Note: the PDK is modified. The flow below ran on IHP SG13G2 with a modified .lib file, in which the cells' delays, pin capacitances and power were randomly rescaled. The results are therefore not those of the original IHP SG13G2. The other PDK files (.lef, .gds, wire RC) are unchanged.

File: config.mk
export PLATFORM = ihp-sg13g2
export DESIGN_NAME = instr_sequencer
export DESIGN_NICKNAME = d
export VERILOG_FILES = /design/src/rtl/pim_pkg.sv /design/src/rtl/op_budget_decode.sv /design/src/rtl/instr_sequencer.sv
export SDC_FILE = /design/constraint.sdc
export NUM_CORES = 1
export LEC_CHECK = 0
export BUFFER_PORTS_ARGS = -buffer_cell sg13g2_buf_2
export CAP_MARGIN = 0
export CORE_ASPECT_RATIO = 0.5
export CORE_UTILIZATION = 50
export DETAILED_ROUTE_END_ITERATION = 10
export GPL_TIMING_DRIVEN = 1
export LIB_FILES = /design/modified/sg13g2_stdcell_typ_1p20V_25C.lib
export PLACE_DENSITY = 0.74
export SLEW_MARGIN = 25
export SYNTH_ARGS = -nofsm -noshare
export SYNTH_HDL_FRONTEND = slang
export SYNTH_SLANG_ARGS = --single-unit
File: constraint.sdc
create_clock -name clk -period 1.75 [get_ports clk]
set_input_delay 0.175 -clock clk [delete_from_list [all_inputs] [get_ports clk]]
set_output_delay 0.175 -clock clk [all_outputs]
set_load 0.05 [all_outputs]
File: src/rtl/pim_pkg.sv
// Shared definitions for the PIM controller program sequencer: opcodes,
// sequencer state encoding and the per-opcode run-cycle budget.
package pim_pkg;

  localparam logic [5:0] OP_ADD   = 6'd0;
  localparam logic [5:0] OP_SUB   = 6'd1;
  localparam logic [5:0] OP_MUL   = 6'd2;
  localparam logic [5:0] OP_EAST  = 6'd5;
  localparam logic [5:0] OP_WEST  = 6'd6;
  localparam logic [5:0] OP_SOUTH = 6'd7;
  localparam logic [5:0] OP_NORTH = 6'd8;
  localparam logic [5:0] OP_RADD  = 6'd9;
  localparam logic [5:0] OP_RSUB  = 6'd10;
  localparam logic [5:0] OP_HALT  = 6'd63;

  typedef enum logic [2:0] {
    S_IDLE, S_FETCH, S_MEMWAIT, S_DECODE, S_LOAD, S_START, S_RUN, S_DONE
  } seq_state_t;

  // Zero means "not an issuable opcode".
  function automatic logic [15:0] cyc_of(input logic [5:0] op, input int unsigned length);
    int unsigned c;
    c = 0;
    case (op)
      OP_ADD, OP_SUB, OP_RADD, OP_RSUB:       c = 2 * length + 2;
      OP_MUL:                                 c = (length + 1) * (2 * length + 5) + 2;
      OP_EAST, OP_WEST, OP_SOUTH, OP_NORTH:   c = length + 3;
      default:                                c = 0;
    endcase
    return c[15:0];
  endfunction

endpackage

File: src/rtl/op_budget_decode.sv
// Combinational opcode classifier: issuable, halt, and run-cycle budget.
module op_budget_decode
  import pim_pkg::*;
#(
  parameter int unsigned LENGTH = 32
) (
  input  logic [5:0]  opcode,
  output logic        legal,
  output logic        halt,
  output logic [15:0] budget
);

  always_comb begin
    budget = cyc_of(opcode, LENGTH);
    halt   = (opcode == OP_HALT);
    legal  = (budget != 16'd0);
  end

endmodule

File: src/rtl/instr_sequencer.sv
// Fetches instructions from a synchronous ROM and issues them to the bit-sliced
// Controller: opcode loaded under controller reset, start pulse, fixed run budget.
module instr_sequencer
  import pim_pkg::*;
#(
  parameter int unsigned LENGTH  = 32,
  parameter int unsigned IMEM_AW = 8
) (
  input  logic               clk,
  input  logic               reset,
  input  logic               go,
  input  logic               abort,
  input  logic [IMEM_AW-1:0] start_pc,
  output logic [IMEM_AW-1:0] imem_addr,
  input  logic [31:0]        imem_rdata,
  output logic               ctrl_reset,
  output logic               ctrl_start,
  output logic [31:0]        ctrl_instruction,
  output logic               busy,
  output logic               done,
  output logic               illegal,
  output logic [IMEM_AW-1:0] pc,
  output logic [15:0]        instr_count
);

  seq_state_t  state, nxt;
  logic [31:0] ir;
  logic [15:0] bud, cnt;
  logic        dec_legal, dec_halt;
  logic [15:0] dec_budget;

  op_budget_decode #(.LENGTH(LENGTH)) u_dec (
    .opcode (imem_rdata[31:26]),
    .legal  (dec_legal),
    .halt   (dec_halt),
    .budget (dec_budget)
  );

  always_ff @(posedge clk or negedge reset) begin
    if (!reset) state <= S_IDLE;
    else        state <= nxt;
  end

  always_comb begin
    nxt        = state;
    ctrl_reset = 1'b0;
    ctrl_start = 1'b0;
    case (state)
      S_IDLE, S_DONE: if (go) nxt = S_FETCH;
      S_FETCH:        nxt = S_MEMWAIT;
      S_MEMWAIT:      nxt = S_DECODE;
      S_DECODE: begin
        if (dec_halt)       nxt = S_DONE;
        else if (dec_legal) nxt = S_LOAD;
        else                nxt = S_FETCH;
      end
      S_LOAD:         nxt = S_START;
      S_START: begin
        ctrl_reset = 1'b1;
        ctrl_start = 1'b1;
        nxt        = S_RUN;
      end
      S_RUN: begin
        ctrl_reset = 1'b1;
        if (cnt == 16'd0) nxt = S_FETCH;
      end
      default:        nxt = S_IDLE;
    endcase
    // abort overrides everything, including a simultaneous go
    if (abort) nxt = S_IDLE;
  end

  assign busy = (state != S_IDLE) && (state != S_DONE);
  assign done = (state == S_DONE);

  // Datapath freezes on abort so pc and instr_count keep their values.
  always_ff @(posedge clk or negedge reset) begin
    if (!reset) begin
      pc               <= '0;
      imem_addr        <= '0;
      ir               <= '0;
      bud              <= '0;
      cnt              <= '0;
      ctrl_instruction <= '0;
      illegal          <= 1'b0;
      instr_count      <= '0;
    end else if (!abort) begin
      case (state)
        S_IDLE, S_DONE: if (go) begin
          pc          <= start_pc;
          illegal     <= 1'b0;
          instr_count <= '0;
        end
        S_FETCH: imem_addr <= pc;
        S_DECODE: begin
          ir  <= imem_rdata;
          bud <= dec_budget;
          if (!dec_halt && !dec_legal) begin
            illegal <= 1'b1;
            pc      <= pc + 1'b1;
          end
        end
        S_LOAD:  ctrl_instruction <= ir;
        S_START: cnt <= bud - 16'd1;
        S_RUN: begin
          if (cnt == 16'd0) begin
            pc <= pc + 1'b1;
            if (instr_count != 16'hFFFF) instr_count <= instr_count + 16'd1;
          end else begin
            cnt <= cnt - 16'd1;
          end
        end
        default: ;
      endcase
    end
  end

endmodule

File: ihp-sg13g2_excerpts/config.mk
# From ihp-sg13g2/config.mk (excerpt)
# The design's config.mk overrides what is set with ?=.
export DONT_USE_CELLS += \
sg13g2_lgcp_1 \
sg13g2_sighold \
sg13g2_slgcp_1 \
sg13g2_dfrbp_2
export IO_PLACER_V ?= Metal2
export IO_PLACER_H ?= Metal3
export MIN_ROUTING_LAYER    ?= Metal2
export MAX_ROUTING_LAYER    ?= Metal5
File: ihp-sg13g2_excerpts/tech.lef
# From ihp-sg13g2/lef/sg13g2_tech.lef (excerpt)
LAYER Metal2
  TYPE ROUTING ;
  DIRECTION VERTICAL ;
  PITCH 0.48 ;
  WIDTH 0.20 ;
END Metal2
LAYER Metal3
  TYPE ROUTING ;
  DIRECTION HORIZONTAL ;
  PITCH 0.42 ;
  WIDTH 0.20 ;
END Metal3
LAYER Metal4
  TYPE ROUTING ;
  DIRECTION VERTICAL ;
  PITCH 0.48 ;
  WIDTH 0.20 ;
END Metal4
LAYER Metal5
  TYPE ROUTING ;
  DIRECTION HORIZONTAL ;
  PITCH 0.42 ;
  WIDTH 0.20 ;
END Metal5
# From ihp-sg13g2/lef/sg13g2_stdcell.lef (excerpt)
SITE CoreSite
  CLASS CORE ;
  SIZE 0.48 BY 3.78 ;
END CoreSite
File: ihp-sg13g2_excerpts/setRC.tcl
# From ihp-sg13g2/setRC.tcl (excerpt)
# Resistance in kohm and capacitance in pF, per um of wire. Final timing uses extracted values instead.
set_layer_rc -layer Metal2 -resistance 2.53519E-03 -capacitance 1.69121E-04
set_layer_rc -layer Metal3 -resistance 1.54329E-03 -capacitance 1.82832E-04
set_layer_rc -layer Metal4 -resistance 6.31424E-04 -capacitance 1.66454E-04
set_layer_rc -layer Metal5 -resistance 6.84051E-04 -capacitance 8.57431E-05
set_wire_rc -signal -resistance 2.07259E-03 -capacitance 1.73072E-04
set_wire_rc -clock -resistance 2.48603E-03 -capacitance 1.44812E-04
File: ihp-sg13g2_excerpts/modified/cells.lib
/* Modified .lib (not the original IHP SG13G2 values) */
/* Excerpt of the modified library that the flow read. It holds, for a selection of cell families,
   the type with the most instances after synthesis of run 1. It also covers part of the worst setup
   path after synthesis of run 1. Some of that path's arcs have their delay table, with only the
   index points near the path's slews and loads. Of an arc's conditions, only those that set its
   delay on the path are kept. The other tables are samples, cut to their first index points. Other
   cells, attributes and tables are omitted. */
/* /design/modified/sg13g2_stdcell_typ_1p20V_25C.lib (modified) */
library (sg13g2_stdcell_typ_1p20V_25C) {
  delay_model : table_lookup;
  capacitive_load_unit (1,pf);
  leakage_power_unit : "1pW";
  time_unit : "1ns";
  voltage_unit : "1V";
  nom_voltage : 1.2;
  power_lut_template (POWER_7x7ds1) {
    variable_1 : input_transition_time;
    variable_2 : total_output_net_capacitance;
  }
  lu_table_template (TIMING_DELAY_7x7ds1) {
    variable_1 : input_net_transition;
    variable_2 : total_output_net_capacitance;
  }
  power_lut_template (passive_POWER_7x1ds1) {
    variable_1 : input_transition_time;
  }
  cell (sg13g2_a21o_1) {
    area : 12.7008;
    pin (X) {
      direction : "output";
      function : "((A1*A2)+B1)";
      timing () {
        related_pin : "A2";
        timing_sense : positive_unate;
        timing_type : combinational;
        when : "!B1";
        cell_rise (TIMING_DELAY_7x7ds1) {
          index_1 ("0.0186, 0.0966, 0.174");
          index_2 ("0.001, 0.0234");
          values ( \
            "0.0796094, 0.145961", \
            "0.110836, 0.177587", \
            "0.133641, 0.20142" \
          );
        }
      }
    }
    pin (A1) {
      direction : "input";
      capacitance : 0.00279911;
    }
    pin (A2) {
      direction : "input";
      capacitance : 0.00289156;
    }
    pin (B1) {
      direction : "input";
      capacitance : 0.00271058;
    }
  }
  cell (sg13g2_a21oi_1) {
    area : 9.072;
    cell_leakage_power : 137.372;
    pin (Y) {
      direction : "output";
      function : "!((A1*A2)+B1)";
    }
    pin (A1) {
      direction : "input";
      capacitance : 0.00310434;
    }
    pin (A2) {
      direction : "input";
      capacitance : 0.00314097;
    }
    pin (B1) {
      direction : "input";
      capacitance : 0.00296464;
    }
  }
  cell (sg13g2_and2_1) {
    area : 9.072;
    cell_leakage_power : 141.738;
    pin (X) {
      direction : "output";
      function : "(A*B)";
      timing () {
        related_pin : "A";
        timing_sense : positive_unate;
        timing_type : combinational;
        cell_rise (TIMING_DELAY_7x7ds1) {
          index_1 ("0.0186, 0.0966, 0.174");
          index_2 ("0.001, 0.0234");
          values ( \
            "0.0477342, 0.097259", \
            "0.0709108, 0.121136", \
            "0.0861199, 0.13694" \
          );
        }
      }
    }
    pin (A) {
      direction : "input";
      capacitance : 0.0021866;
    }
    pin (B) {
      direction : "input";
      capacitance : 0.00218106;
    }
  }
  cell (sg13g2_buf_1) {
    area : 7.2576;
    cell_leakage_power : 166.579;
    pin (X) {
      direction : "output";
      function : "A";
    }
    pin (A) {
      direction : "input";
      capacitance : 0.00233129;
    }
  }
  cell (sg13g2_buf_8) {
    area : 23.5872;
    pin (X) {
      direction : "output";
      function : "A";
      timing () {
        related_pin : "A";
        timing_sense : positive_unate;
        timing_type : combinational;
        cell_rise (TIMING_DELAY_7x7ds1) {
          index_1 ("0.0186, 0.0966");
          index_2 ("0.001, 0.1872");
          values ( \
            "0.0413441, 0.0952461", \
            "0.0693221, 0.124094" \
          );
        }
      }
    }
    pin (A) {
      direction : "input";
      capacitance : 0.00882275;
    }
  }
  cell (sg13g2_dfrbpq_1) {
    area : 48.9888;
    cell_leakage_power : 648.355;
    pin (Q) {
      direction : "output";
      function : "IQ";
      timing () {
        related_pin : "CLK";
        timing_sense : non_unate;
        timing_type : rising_edge;
        cell_rise (TIMING_DELAY_7x7ds1) {
          index_1 ("0.0186, 0.0966");
          index_2 ("0.0234, 0.039, 0.0648");
          values ( \
            "0.234849, 0.280764, 0.356947", \
            "0.275284, 0.321322, 0.397125" \
          );
        }
      }
    }
    pin (CLK) {
      direction : "input";
      capacitance : 0.00335131;
      internal_power () {
        rise_power (passive_POWER_7x1ds1) {
          index_1 ("0.0186, 0.0966, 0.174");
          values ( \
            "0.0128143, 0.0123662, 0.0123968" \
          );
        }
      }
    }
    pin (D) {
      direction : "input";
      capacitance : 0.00171774;
    }
    pin (RESET_B) {
      direction : "input";
      capacitance : 0.00615486;
    }
    ff (IQ,IQN) {
      clear : "RESET_B'";
      clocked_on : "CLK";
      next_state : "D";
    }
  }
  cell (sg13g2_inv_1) {
    area : 5.4432;
    cell_leakage_power : 107.735;
    pin (Y) {
      direction : "output";
      function : "!(A)";
      timing () {
        related_pin : "A";
        timing_sense : negative_unate;
        timing_type : combinational;
        cell_rise (TIMING_DELAY_7x7ds1) {
          index_1 ("0.0186, 0.0966");
          index_2 ("0.001, 0.0234");
          values ( \
            "0.0213873, 0.0882928", \
            "0.0414267, 0.132474" \
          );
        }
      }
    }
    pin (A) {
      direction : "input";
      capacitance : 0.00349829;
    }
  }
  cell (sg13g2_mux2_1) {
    area : 18.144;
    cell_leakage_power : 468.044;
    pin (X) {
      direction : "output";
      function : "(!S*A0)+(S*A1)";
      timing () {
        related_pin : "A0";
        timing_sense : positive_unate;
        timing_type : combinational;
        cell_rise (TIMING_DELAY_7x7ds1) {
          index_1 ("0.0186, 0.0966, 0.174");
          index_2 ("0.001, 0.0234");
          values ( \
            "0.0699862, 0.132546", \
            "0.101446, 0.1643", \
            "0.122854, 0.1865" \
          );
        }
      }
      internal_power () {
        related_pin : "S";
        rise_power (POWER_7x7ds1) {
          index_1 ("0.0186, 0.0966, 0.174");
          index_2 ("0.001, 0.0234");
          values ( \
            "0.0119813, 0.0124837", \
            "0.0118608, 0.0123377", \
            "0.0118196, 0.012203" \
          );
        }
      }
    }
    pin (A0) {
      direction : "input";
      capacitance : 0.00264152;
    }
    pin (A1) {
      direction : "input";
      capacitance : 0.00274038;
    }
    pin (S) {
      direction : "input";
      capacitance : 0.00479779;
    }
  }
  cell (sg13g2_nand2_1) {
    area : 7.2576;
    cell_leakage_power : 98.3072;
    pin (Y) {
      direction : "output";
      function : "!(A*B)";
      internal_power () {
        related_pin : "B";
        rise_power (POWER_7x7ds1) {
          index_1 ("0.0186, 0.0966, 0.174");
          index_2 ("0.001, 0.0234");
          values ( \
            "0.00249359, 0.0026822", \
            "0.00229858, 0.00250818", \
            "0.0024473, 0.00242935" \
          );
        }
      }
    }
    pin (A) {
      direction : "input";
      capacitance : 0.00265506;
    }
    pin (B) {
      direction : "input";
      capacitance : 0.00273987;
    }
  }
  cell (sg13g2_nand3_1) {
    area : 9.072;
    pin (Y) {
      direction : "output";
      function : "!(A*B*C)";
      timing () {
        related_pin : "C";
        timing_sense : negative_unate;
        timing_type : combinational;
        cell_rise (TIMING_DELAY_7x7ds1) {
          index_1 ("0.0186, 0.0966");
          index_2 ("0.001, 0.0234");
          values ( \
            "0.0185181, 0.0565775", \
            "0.0364346, 0.0823593" \
          );
        }
      }
    }
    pin (A) {
      direction : "input";
      capacitance : 0.00264939;
    }
    pin (B) {
      direction : "input";
      capacitance : 0.00276873;
    }
    pin (C) {
      direction : "input";
      capacitance : 0.00274084;
    }
  }
  cell (sg13g2_nor2_1) {
    area : 7.2576;
    cell_leakage_power : 101.167;
    pin (Y) {
      direction : "output";
      function : "!(A+B)";
      timing () {
        related_pin : "A";
        timing_sense : negative_unate;
        timing_type : combinational;
        cell_rise (TIMING_DELAY_7x7ds1) {
          index_1 ("0.0186, 0.0966");
          index_2 ("0.001, 0.0234, 0.039");
          values ( \
            "0.0281051, 0.115854, 0.176006", \
            "0.0439591, 0.136707, 0.197061" \
          );
        }
      }
    }
    pin (A) {
      direction : "input";
      capacitance : 0.00340556;
    }
    pin (B) {
      direction : "input";
      capacitance : 0.00326935;
    }
  }
  cell (sg13g2_o21ai_1) {
    area : 9.072;
    cell_leakage_power : 122.841;
    pin (Y) {
      direction : "output";
      function : "!((A1+A2)*B1)";
      timing () {
        related_pin : "A1";
        timing_sense : negative_unate;
        timing_type : combinational;
        cell_rise (TIMING_DELAY_7x7ds1) {
          index_1 ("0.0186, 0.0966, 0.174");
          index_2 ("0.001, 0.0234");
          values ( \
            "0.0588205, 0.196792", \
            "0.0839065, 0.225308", \
            "0.100218, 0.249713" \
          );
        }
      }
    }
    pin (A1) {
      direction : "input";
      capacitance : 0.003911;
    }
    pin (A2) {
      direction : "input";
      capacitance : 0.0038751;
    }
    pin (B1) {
      direction : "input";
      capacitance : 0.00372317;
    }
  }
  cell (sg13g2_or2_1) {
    area : 9.072;
    cell_leakage_power : 121.789;
    pin (X) {
      direction : "output";
      function : "(A+B)";
    }
    pin (A) {
      direction : "input";
      capacitance : 0.0029625;
    }
    pin (B) {
      direction : "input";
      capacitance : 0.00275654;
    }
  }
  cell (sg13g2_or4_1) {
    area : 14.5152;
    pin (X) {
      direction : "output";
      function : "(A+B+C+D)";
      timing () {
        related_pin : "C";
        timing_sense : positive_unate;
        timing_type : combinational;
        cell_fall (TIMING_DELAY_7x7ds1) {
          index_1 ("0.0186, 0.0966, 0.174");
          index_2 ("0.001, 0.0234");
          values ( \
            "0.157926, 0.240233", \
            "0.182272, 0.265186", \
            "0.202569, 0.286295" \
          );
        }
      }
    }
    pin (A) {
      direction : "input";
      capacitance : 0.00310542;
    }
    pin (B) {
      direction : "input";
      capacitance : 0.00299658;
    }
    pin (C) {
      direction : "input";
      capacitance : 0.00295727;
    }
    pin (D) {
      direction : "input";
      capacitance : 0.00285875;
    }
  }
  cell (sg13g2_xor2_1) {
    area : 14.5152;
    cell_leakage_power : 277.226;
    pin (X) {
      direction : "output";
      function : "(A^B)";
      timing () {
        related_pin : "A";
        timing_sense : non_unate;
        timing_type : combinational;
        cell_rise (TIMING_DELAY_7x7ds1) {
          index_1 ("0.0186, 0.0966, 0.174");
          index_2 ("0.001, 0.0234");
          values ( \
            "0.0322994, 0.104867", \
            "0.0480368, 0.123072", \
            "0.0576675, 0.138397" \
          );
        }
      }
    }
    pin (A) {
      direction : "input";
      capacitance : 0.00700923;
    }
    pin (B) {
      direction : "input";
      capacitance : 0.00626544;
    }
  }
}
The following results are with the modified .lib, not the original.
* Cells and area after synthesis of run 1, for the excerpt's cell types
** Instances and area
- dfrbpq_1 :: count 120, area of all instances 5878.7 um^2
- mux2_1 :: count 63, area of all instances 1143.1 um^2
- nand2_1 :: count 53, area of all instances 384.7 um^2
- o21ai_1 :: count 42, area of all instances 381.0 um^2
- a21oi_1 :: count 38, area of all instances 344.7 um^2
- a21o_1 :: count 34, area of all instances 431.8 um^2
- nor2_1 :: count 32, area of all instances 232.2 um^2
- inv_1 :: count 30, area of all instances 163.3 um^2
- buf_1 :: count 28, area of all instances 203.2 um^2
- nand3_1 :: count 19, area of all instances 172.4 um^2
- or2_1 :: count 10, area of all instances 90.7 um^2
- and2_1 :: count 7, area of all instances 63.5 um^2
- or4_1 :: count 4, area of all instances 58.1 um^2
- xor2_1 :: count 2, area of all instances 29.0 um^2
- buf_8 :: count 1, area of all instances 23.6 um^2
- other types (16) :: count 116, area of all instances 1313.2 um^2
- all cells :: count 599, area of all instances 10913.2 um^2

* Slew, load and delay along the worst setup path after synthesis of run 1
OpenSTA, ideal clock, no wires.
** Start of the path
- Path type :: register to register
- Clock arrival at the launching flip-flop :: 0.0000 ns
** Arc by arc
- dfrbpq_1 :: pins CLK to Q, edge in and out rise to rise, input slew 0.0000 ns, output load 0.0527 pF, cell delay 0.3117 ns, arrival at the output 0.3117 ns
- buf_2 :: pins A to X, edge in and out rise to rise, input slew 0.2339 ns, output load 0.0183 pF, cell delay 0.1179 ns, arrival at the output 0.4297 ns
- and3_1 :: pins A to X, edge in and out rise to rise, input slew 0.0415 ns, output load 0.0027 pF, cell delay 0.0757 ns, arrival at the output 0.5054 ns
- buf_2 :: pins A to X, edge in and out rise to rise, input slew 0.0271 ns, output load 0.0199 pF, cell delay 0.0659 ns, arrival at the output 0.5713 ns
- nand4_1 :: pins C to Y, edge in and out rise to fall, input slew 0.0384 ns, output load 0.0087 pF, cell delay 0.0869 ns, arrival at the output 0.6582 ns
- or4_1 :: pins C to X, edge in and out fall to fall, input slew 0.0955 ns, output load 0.0026 pF, cell delay 0.1880 ns, arrival at the output 0.8463 ns
- buf_2 :: pins A to X, edge in and out fall to fall, input slew 0.0391 ns, output load 0.0133 pF, cell delay 0.0646 ns, arrival at the output 0.9108 ns
- nand3_1 :: pins C to Y, edge in and out fall to rise, input slew 0.0253 ns, output load 0.0055 pF, cell delay 0.0279 ns, arrival at the output 0.9387 ns
- and2_1 :: pins A to X, edge in and out rise to rise, input slew 0.0264 ns, output load 0.0040 pF, cell delay 0.0566 ns, arrival at the output 0.9954 ns
- buf_4 :: pins A to X, edge in and out rise to rise, input slew 0.0220 ns, output load 0.0236 pF, cell delay 0.0675 ns, arrival at the output 1.0628 ns
- buf_8 :: pins A to X, edge in and out rise to rise, input slew 0.0302 ns, output load 0.0294 pF, cell delay 0.0537 ns, arrival at the output 1.1165 ns
- a21o_1 :: pins A2 to X, edge in and out rise to rise, input slew 0.0211 ns, output load 0.0017 pF, cell delay 0.0827 ns, arrival at the output 1.1992 ns
** At the end point
- Data arrival time :: 1.1992 ns
- Required time :: 1.6241 ns
- Path slack :: 0.4249 ns

The following results are with the modified .lib, not the original.
==> results.md, run 1 <==
* Status: complete, but fails checks
* Failing checks: max-fanout violations
* Final hold violation count at 0
* Hold WC Path Type: input pin to flip-flop
* # Taps at 0
* Vias per cell at 6.45
* Router iterations before antenna repair at 5
* Global-route wire length before repair at 33300 µm
* Synth warn at 1
* Antenna violations before repair at 0
* Antenna cells at 0
* Gp weighted congestion at around 0.47
* Most Crowded Layer GR: Metal2
* DR iter-0 viols at 295
* Routed len/inst at 27.3 µm
* Max-fanout violation count at 1
* Largest net degree at the start of global routing at 17
* Port-buffer cells at 112
* Setup crit start kind: flip-flop
* Commonest cells after routing, fill and taps aside: dfrbpq_1 (120), buf_2 (112), mux2_1 (63)
* R2r worst-path depth at 7
* Lkg Pwr at 680 nW
* Grt Metal2 use at 20.8%
* Post-CTS setup buffer count at 0
* Metal3 Usage GRT at 12.9%
* Clk_skew at around 0.012 ns
* RSZ-0062 raised after global routing: no
* Tmin final at 1.41 ns
* Max Buffers Root-to-Sink at 3
* Worst slew pin tran at 0.334 ns
* DRT Wirelength at 21200 µm
* Crit Path Max Fanout at 8
* Mapped Area at roughly 11000 µm²
* Most common cell after layout, fill and taps aside: dfrbpq_1
* Core Region at 21300 µm²
* Area growth syn-to-layout at 23.7%
* Critical Path AT at 1.52 ns
* Die Width at 244 µm
* Metal4 global-route usage at 0%
* Power per Cell Area at 916 nW/µm²
* Detail Placement HPWL at 16000 µm
* Initial Utilization at 51.3%
* Final setup fails at 0
* CTS Root Cell: buf_8
* Vias in the first global route at 5122
* Number of CTS-inserted buffers at 49
* Die height at roughly 140 µm
* Yosys top cell area share at between 50% and 60%
* DRC Markers at 0
* CTS Sinks at 120
* Synth unique cells at 31
* Post-Place Setup Slack at about 0.37 ns
* F_max at 708 MHz
* Layout net count at 815
* Syn Area/Cell at 18.2 µm²
* Max-slew headroom at 86.7%
* IO Pins at 113
* Detailed-route via count at 5008
* Worst path required time at 1.86 ns
* H-tree levels at 5
* Yosys reg bits at 120
* Filler cells at 1003
* Total die area at 34000 µm²
* Synth Net Count at between 600 and 700
* # resized after CTS at 0
* Layout cell share with drive strength beyond 1 at 21.9%
* Hold Path Stages at 2
* Largest cells by area after synthesis: dfrbpq_1 (54%), mux2_1 (10%), a21o_1 (4.0%), nand2_1 (3.5%), o21ai_1 (3.5%)
* Slack of the critical path at 0.338 ns
* Final core occ at 63.5%
* Cell accounting for the most synthesized area: dfrbpq_1
* Post-synthesis sequential area ratio at a little over half
* CTS tree: done
* Final ANT Viol Nets at 0
* VDD IR max at 6.48 mV
* CP endpoint kind: flip-flop
* Setup Crit Path Kind: flip-flop to flip-flop
* Row cnt at 27
* Hold_buf cts at 0
* Max-cap violations at 0
* Clock-pin slew on the worst setup and hold paths at around 0.02 ns
* Worst hold margin at 0.0623 ns
* Max Slew Vio Count at 0
* Skew-Pair Late Insertion Delay at ~0.26 ns
* Setup TNS at 0 ns
* Gr usage total at 8.21%
* GRT overflow at 0
* Mapped Cells at 599
* Final Cycle Share at between 80% and 90%
[report_power, final]
group	switching (mW)	total (mW)	internal (mW)
clock	1.14	3.27	2.12
sequential	0.455	6.48	6.02
combinational	1.65	2.62	0.969
[kinds of logic after synthesis]
kind of cell	Yosys count	synth area share, %
flip-flops	120	53.9
XOR/XNOR	2	0.266
AO/OA/AOI/OAI	137	13.3
buffers and inverters	75	4.99
AND/OR/NAND/NOR	202	17.1
multiplexers	63	10.5
[metal layers]
| layer | routed length (µm) | part of all wire (%) |
|---|---|---|
| Metal2 | 11500 | 54 |
| Metal4 | 629 | 3.0 |
| Metal5 | 13 | 0.061 |
| Metal3 | 9110 | 43 |
[worst paths after layout]
| check | endpoint | slack, ns | from |
|---|---|---|---|
| max | cnt[14] | 0.34 | state[2] |
| min | state[2] | 0.06 | abort |
| max reg2reg | cnt[14] | 0.34 | state[2] |
| min reg2reg | imem_addr[5] | 0.27 | imem_addr[5] |
| max in group asynchronous | pc[4] | 1.12 | reset |
| min in group asynchronous | ir[17] | 0.24 | reset |
[per-stage QoR]
stage,area (µm²),total power [mW],cells
finish,13500,12.4,777
detailed placement,11900,9.13,720
CTS,13500,12.4,777
global route,13500,12.8,777
floorplan,10900,8.36,599
global placement,11900,9.06,720
[critical path, stage by stage (launching register included)]
cell	delay, ns
dfrbpq_1	0.26
nand3b_1	0.19
buf_1	0.13
nor2_1	0.10
a22oi_1	0.14
nor4_2	0.22
o21ai_1	0.08
a221oi_1	0.14
[cell usage after synthesis]
| cell | instances |
|---|---|
| a21o_1 | 34 |
| a21oi_1 | 38 |
| a221oi_1 | 13 |
| a22oi_1 | 10 |
| and2_1 | 7 |
| and3_1 | 3 |
| and4_1 | 4 |
| buf_1 | 28 |
| buf_2 | 13 |
| buf_4 | 2 |
| buf_8 | 1 |
| dfrbpq_1 | 120 |
| inv_1 | 30 |
| inv_2 | 1 |
| mux2_1 | 63 |
| nand2_1 | 53 |
| nand2b_1 | 4 |
| nand3_1 | 19 |
| nand3b_1 | 5 |
| nand4_1 | 21 |
| nor2_1 | 32 |
| nor2_2 | 3 |
| nor2b_1 | 4 |
| nor3_1 | 22 |
| nor4_1 | 4 |
| nor4_2 | 4 |
| o21ai_1 | 42 |
| or2_1 | 10 |
| or3_1 | 3 |
| or4_1 | 4 |
| xor2_1 | 2 |
[state kept, by name, summed over array words and instances, names as in the netlist]
name / flops
pc: 8
bud: 4
state: 3
instr_count: 16
cnt: 16
imem_addr: 8
illegal: 1
ctrl_instruction: 32
ir: 32
[layout make-up]
| type | count | area (µm²) | area share (%) |
|---|---|---|---|
| clock buffer | 49 | 1500 | 11.1 |
| clock inverter | 8 | 43.5 | 0.323 |
| inverter | 31 | 171 | 1.26 |
| multi-input combinational | 404 | 4490 | 33.3 |
| sequential | 120 | 5880 | 43.6 |
| timing repair buffer | 165 | 1410 | 10.4 |
(Power assumes the default switching activity.)
==> run 2, diff against run 1 <==
Settings changed: PLACE_DENSITY 0.74 to 0.77.
Clock period 1.75 ns to 1.15 ns, I/O delays scaled along.
The following results are with the modified .lib, not the original.
==> run 2 against run 1 <==
Compared with the run above:
- routed wire length rose by 14%
- critical path depth rose by 3
- largest power group unchanged
- global-route usage increased by 0.91 points
- cell area increased by 8.2%
- the run ends with max-fanout violations, negative setup slack unresolved
- sequential power is 52% higher
- highest routed layer is now Metal4
- critical path type unchanged
==> results.md, run 2 (synthesis results as in run 1) <==
* Die Width at 244 µm
* Total die area at 34000 µm²
* Vias per cell at 6.23
* Antenna cells at 0
* Max-fanout violation count at 1
* Hold worst-path end: ir[17]
* Final hold violation count at 0
* RSZ-0062 raised after global routing: yes
* Top Registers: ctrl_instruction (32), ir (32)
* Area growth syn-to-layout at 33.8%
* Routed len/inst at 27.3 µm
* Die height at 139 µm
* Initial Utilization at 51.3%
* Detail Placement HPWL at 16900 µm
* Power per Cell Area at 1320 nW/µm²
* Hold WC Path Type: input pin to flip-flop
* Lkg Pwr at 636 nW
* Row cnt at 27
* Worst r2r src: cnt[4]
* Max Buffers Root-to-Sink at 3
* Commonest cells after routing, fill and taps aside: buf_2 (139), buf_1 (113), dfrbpq_1 (107)
* CTS Sinks at 120
* Worst slew pin tran at 0.234 ns
* Setup crit start kind: flip-flop
* R2r worst-path depth at 10
* Critical Path AT at 1.29 ns
* Placed cell area at 12600 µm²
* Layout cell share with drive strength beyond 1 at 26.0%
* Clk_skew at 0.0128 ns
* Global-route wire length before repair at ~37000 µm
* Slack of the critical path at -0.0355 ns
* Number of CTS-inserted buffers at 49
* Reg-to-reg critical path endpoint: cnt[14]
* F_max at 844 MHz
* GRT overflow at 0
* Vias in the first global route at 5666
* Router iterations before antenna repair at 5
* Worst hold margin at 0.0201 ns
* Hold Path Stages at 2
* Finished Layout Cells at 884
* Max-cap violations at 0
* Final Cycle Share at 103%
* CTS tree: done
* Core Region at 21300 µm²
* Register-to-register setup slack at -0.04 ns
* Largest net degree at the start of global routing at 17
* Max Slew Vio Count at 0
* DRT Wirelength at 24100 µm
* DR iter-0 viols at 378
* Port-buffer cells at 112
* Most common cell after layout, fill and taps aside: buf_2
* Gr usage total at 9.12%
* # Taps at 0
* Setup Crit Path Kind: flip-flop to flip-flop
* IO Pins at ~110
* CP Launch Point: cnt[4]
* CP endpoint kind: flip-flop
* Status: complete, but fails checks
* Final setup fails at 29
* DRC Markers at 0
* CTS Root Cell: buf_8
* Detailed-route via count at 5510
* Layout net count at roughly 900
* Tmin final at 1.19 ns
* Skew-Pair Late Insertion Delay at 0.27 ns
* Worst path required time at ~1.3 ns
* Placed insts at 795
* HP Start: imem_rdata[17]
* Setup TNS at -0.454 ns
* Final ANT Viol Nets at 0
* Max-slew headroom at 90.6%
* Post-route cell area at between 10000 and 15000 µm²
* VDD IR max at 15.1 mV
* Antenna violations before repair at 0
* Clock-pin slew on the worst setup and hold paths at 0.02 ns
* Crit Path Max Fanout at 4
* H-tree levels at 5
* Failing checks: max-fanout violations, negative setup slack
* Gp weighted congestion at 0.465
-- run 2: cell types whose count changed in the layout (fill, tap and decap cells not counted), sizes merged --
| cell | previous run | this run |
|---|---|---|
| buf | 214 | 310 |
| dlygate4sd3 | 0 | 11 |
-- run 2: timing repair --
| action | CTS | global route |
|---|---|---|
| setup buffers | 7 | 12 |
| gates resized for setup | 9 | 32 |
| hold buffers | 6 | 5 |
| setup endpoints to repair | 13 | 41 |
| endpoints found under the hold margin | 7 | 5 |
| pin swaps | 15 | 35 |
-- run 2: worst max-delay path by stage --
stage / end / depth (start not counted)
after floorplan: instr_count[14] / 11
after global placement: instr_count[2] / 7
after detailed placement: instr_count[6] / 7
after CTS: instr_count[9] / 8
after global routing: cnt[13] / 10
final: cnt[14] / 10
-- run 2: area by class of cell --
cell class / count / area (µm²)
Clock inverter: 8 / 43.5
Fill cell: 955 / 6650
Clock buffer: 51 / 1520
Timing Repair Buffer: 270 / 2420
Multi-Input combinational cell: 404 / 4550
Inverter: 31 / 171
Sequential cell: 120 / 5900
-- run 2: report_power, final --
| group | switching, mW | internal [mW] |
|---|---|---|
| sequential | 0.647 | 9.18 |
| combinational | 2.72 | 1.64 |
| clock | 1.80 | 3.25 |
-- run 2: routing by layer --
metal | routed length, µm | vias up | GRT usage (%) | part of all wire [%]
Metal5 | 0 | - | 0 | 0
Metal2 | 13600 | 2565 | 23.6 | 56
Metal4 | 757 | 0 | 0.142 | 3.1
Metal1 | - | 2795 | - | -
Metal3 | 9790 | 150 | 13.8 | 41
-- run 2: metrics by stage --
stage               setup WS [ns]  total power [mW]  util [%]
detailed placement       -0.00560              14.0      59.0
floorplan                 -0.0378              12.7         -
CTS                      -0.00540              19.2      67.2
global route              -0.0846              20.0      68.7
finish                    -0.0355              19.2      68.7
global placement           0.0237              13.9      59.0
-- run 2: worst max-delay path, stage by stage (launching register included) --
cell	delay, ns
dfrbpq_1	0.18
or2_1	0.12
or4_1	0.18
buf_1	0.07
buf_2	0.06
nor4_2	0.07
buf_2	0.08
nor4_2	0.03
buf_1	0.06
buf_1	0.05
a221oi_1	0.12
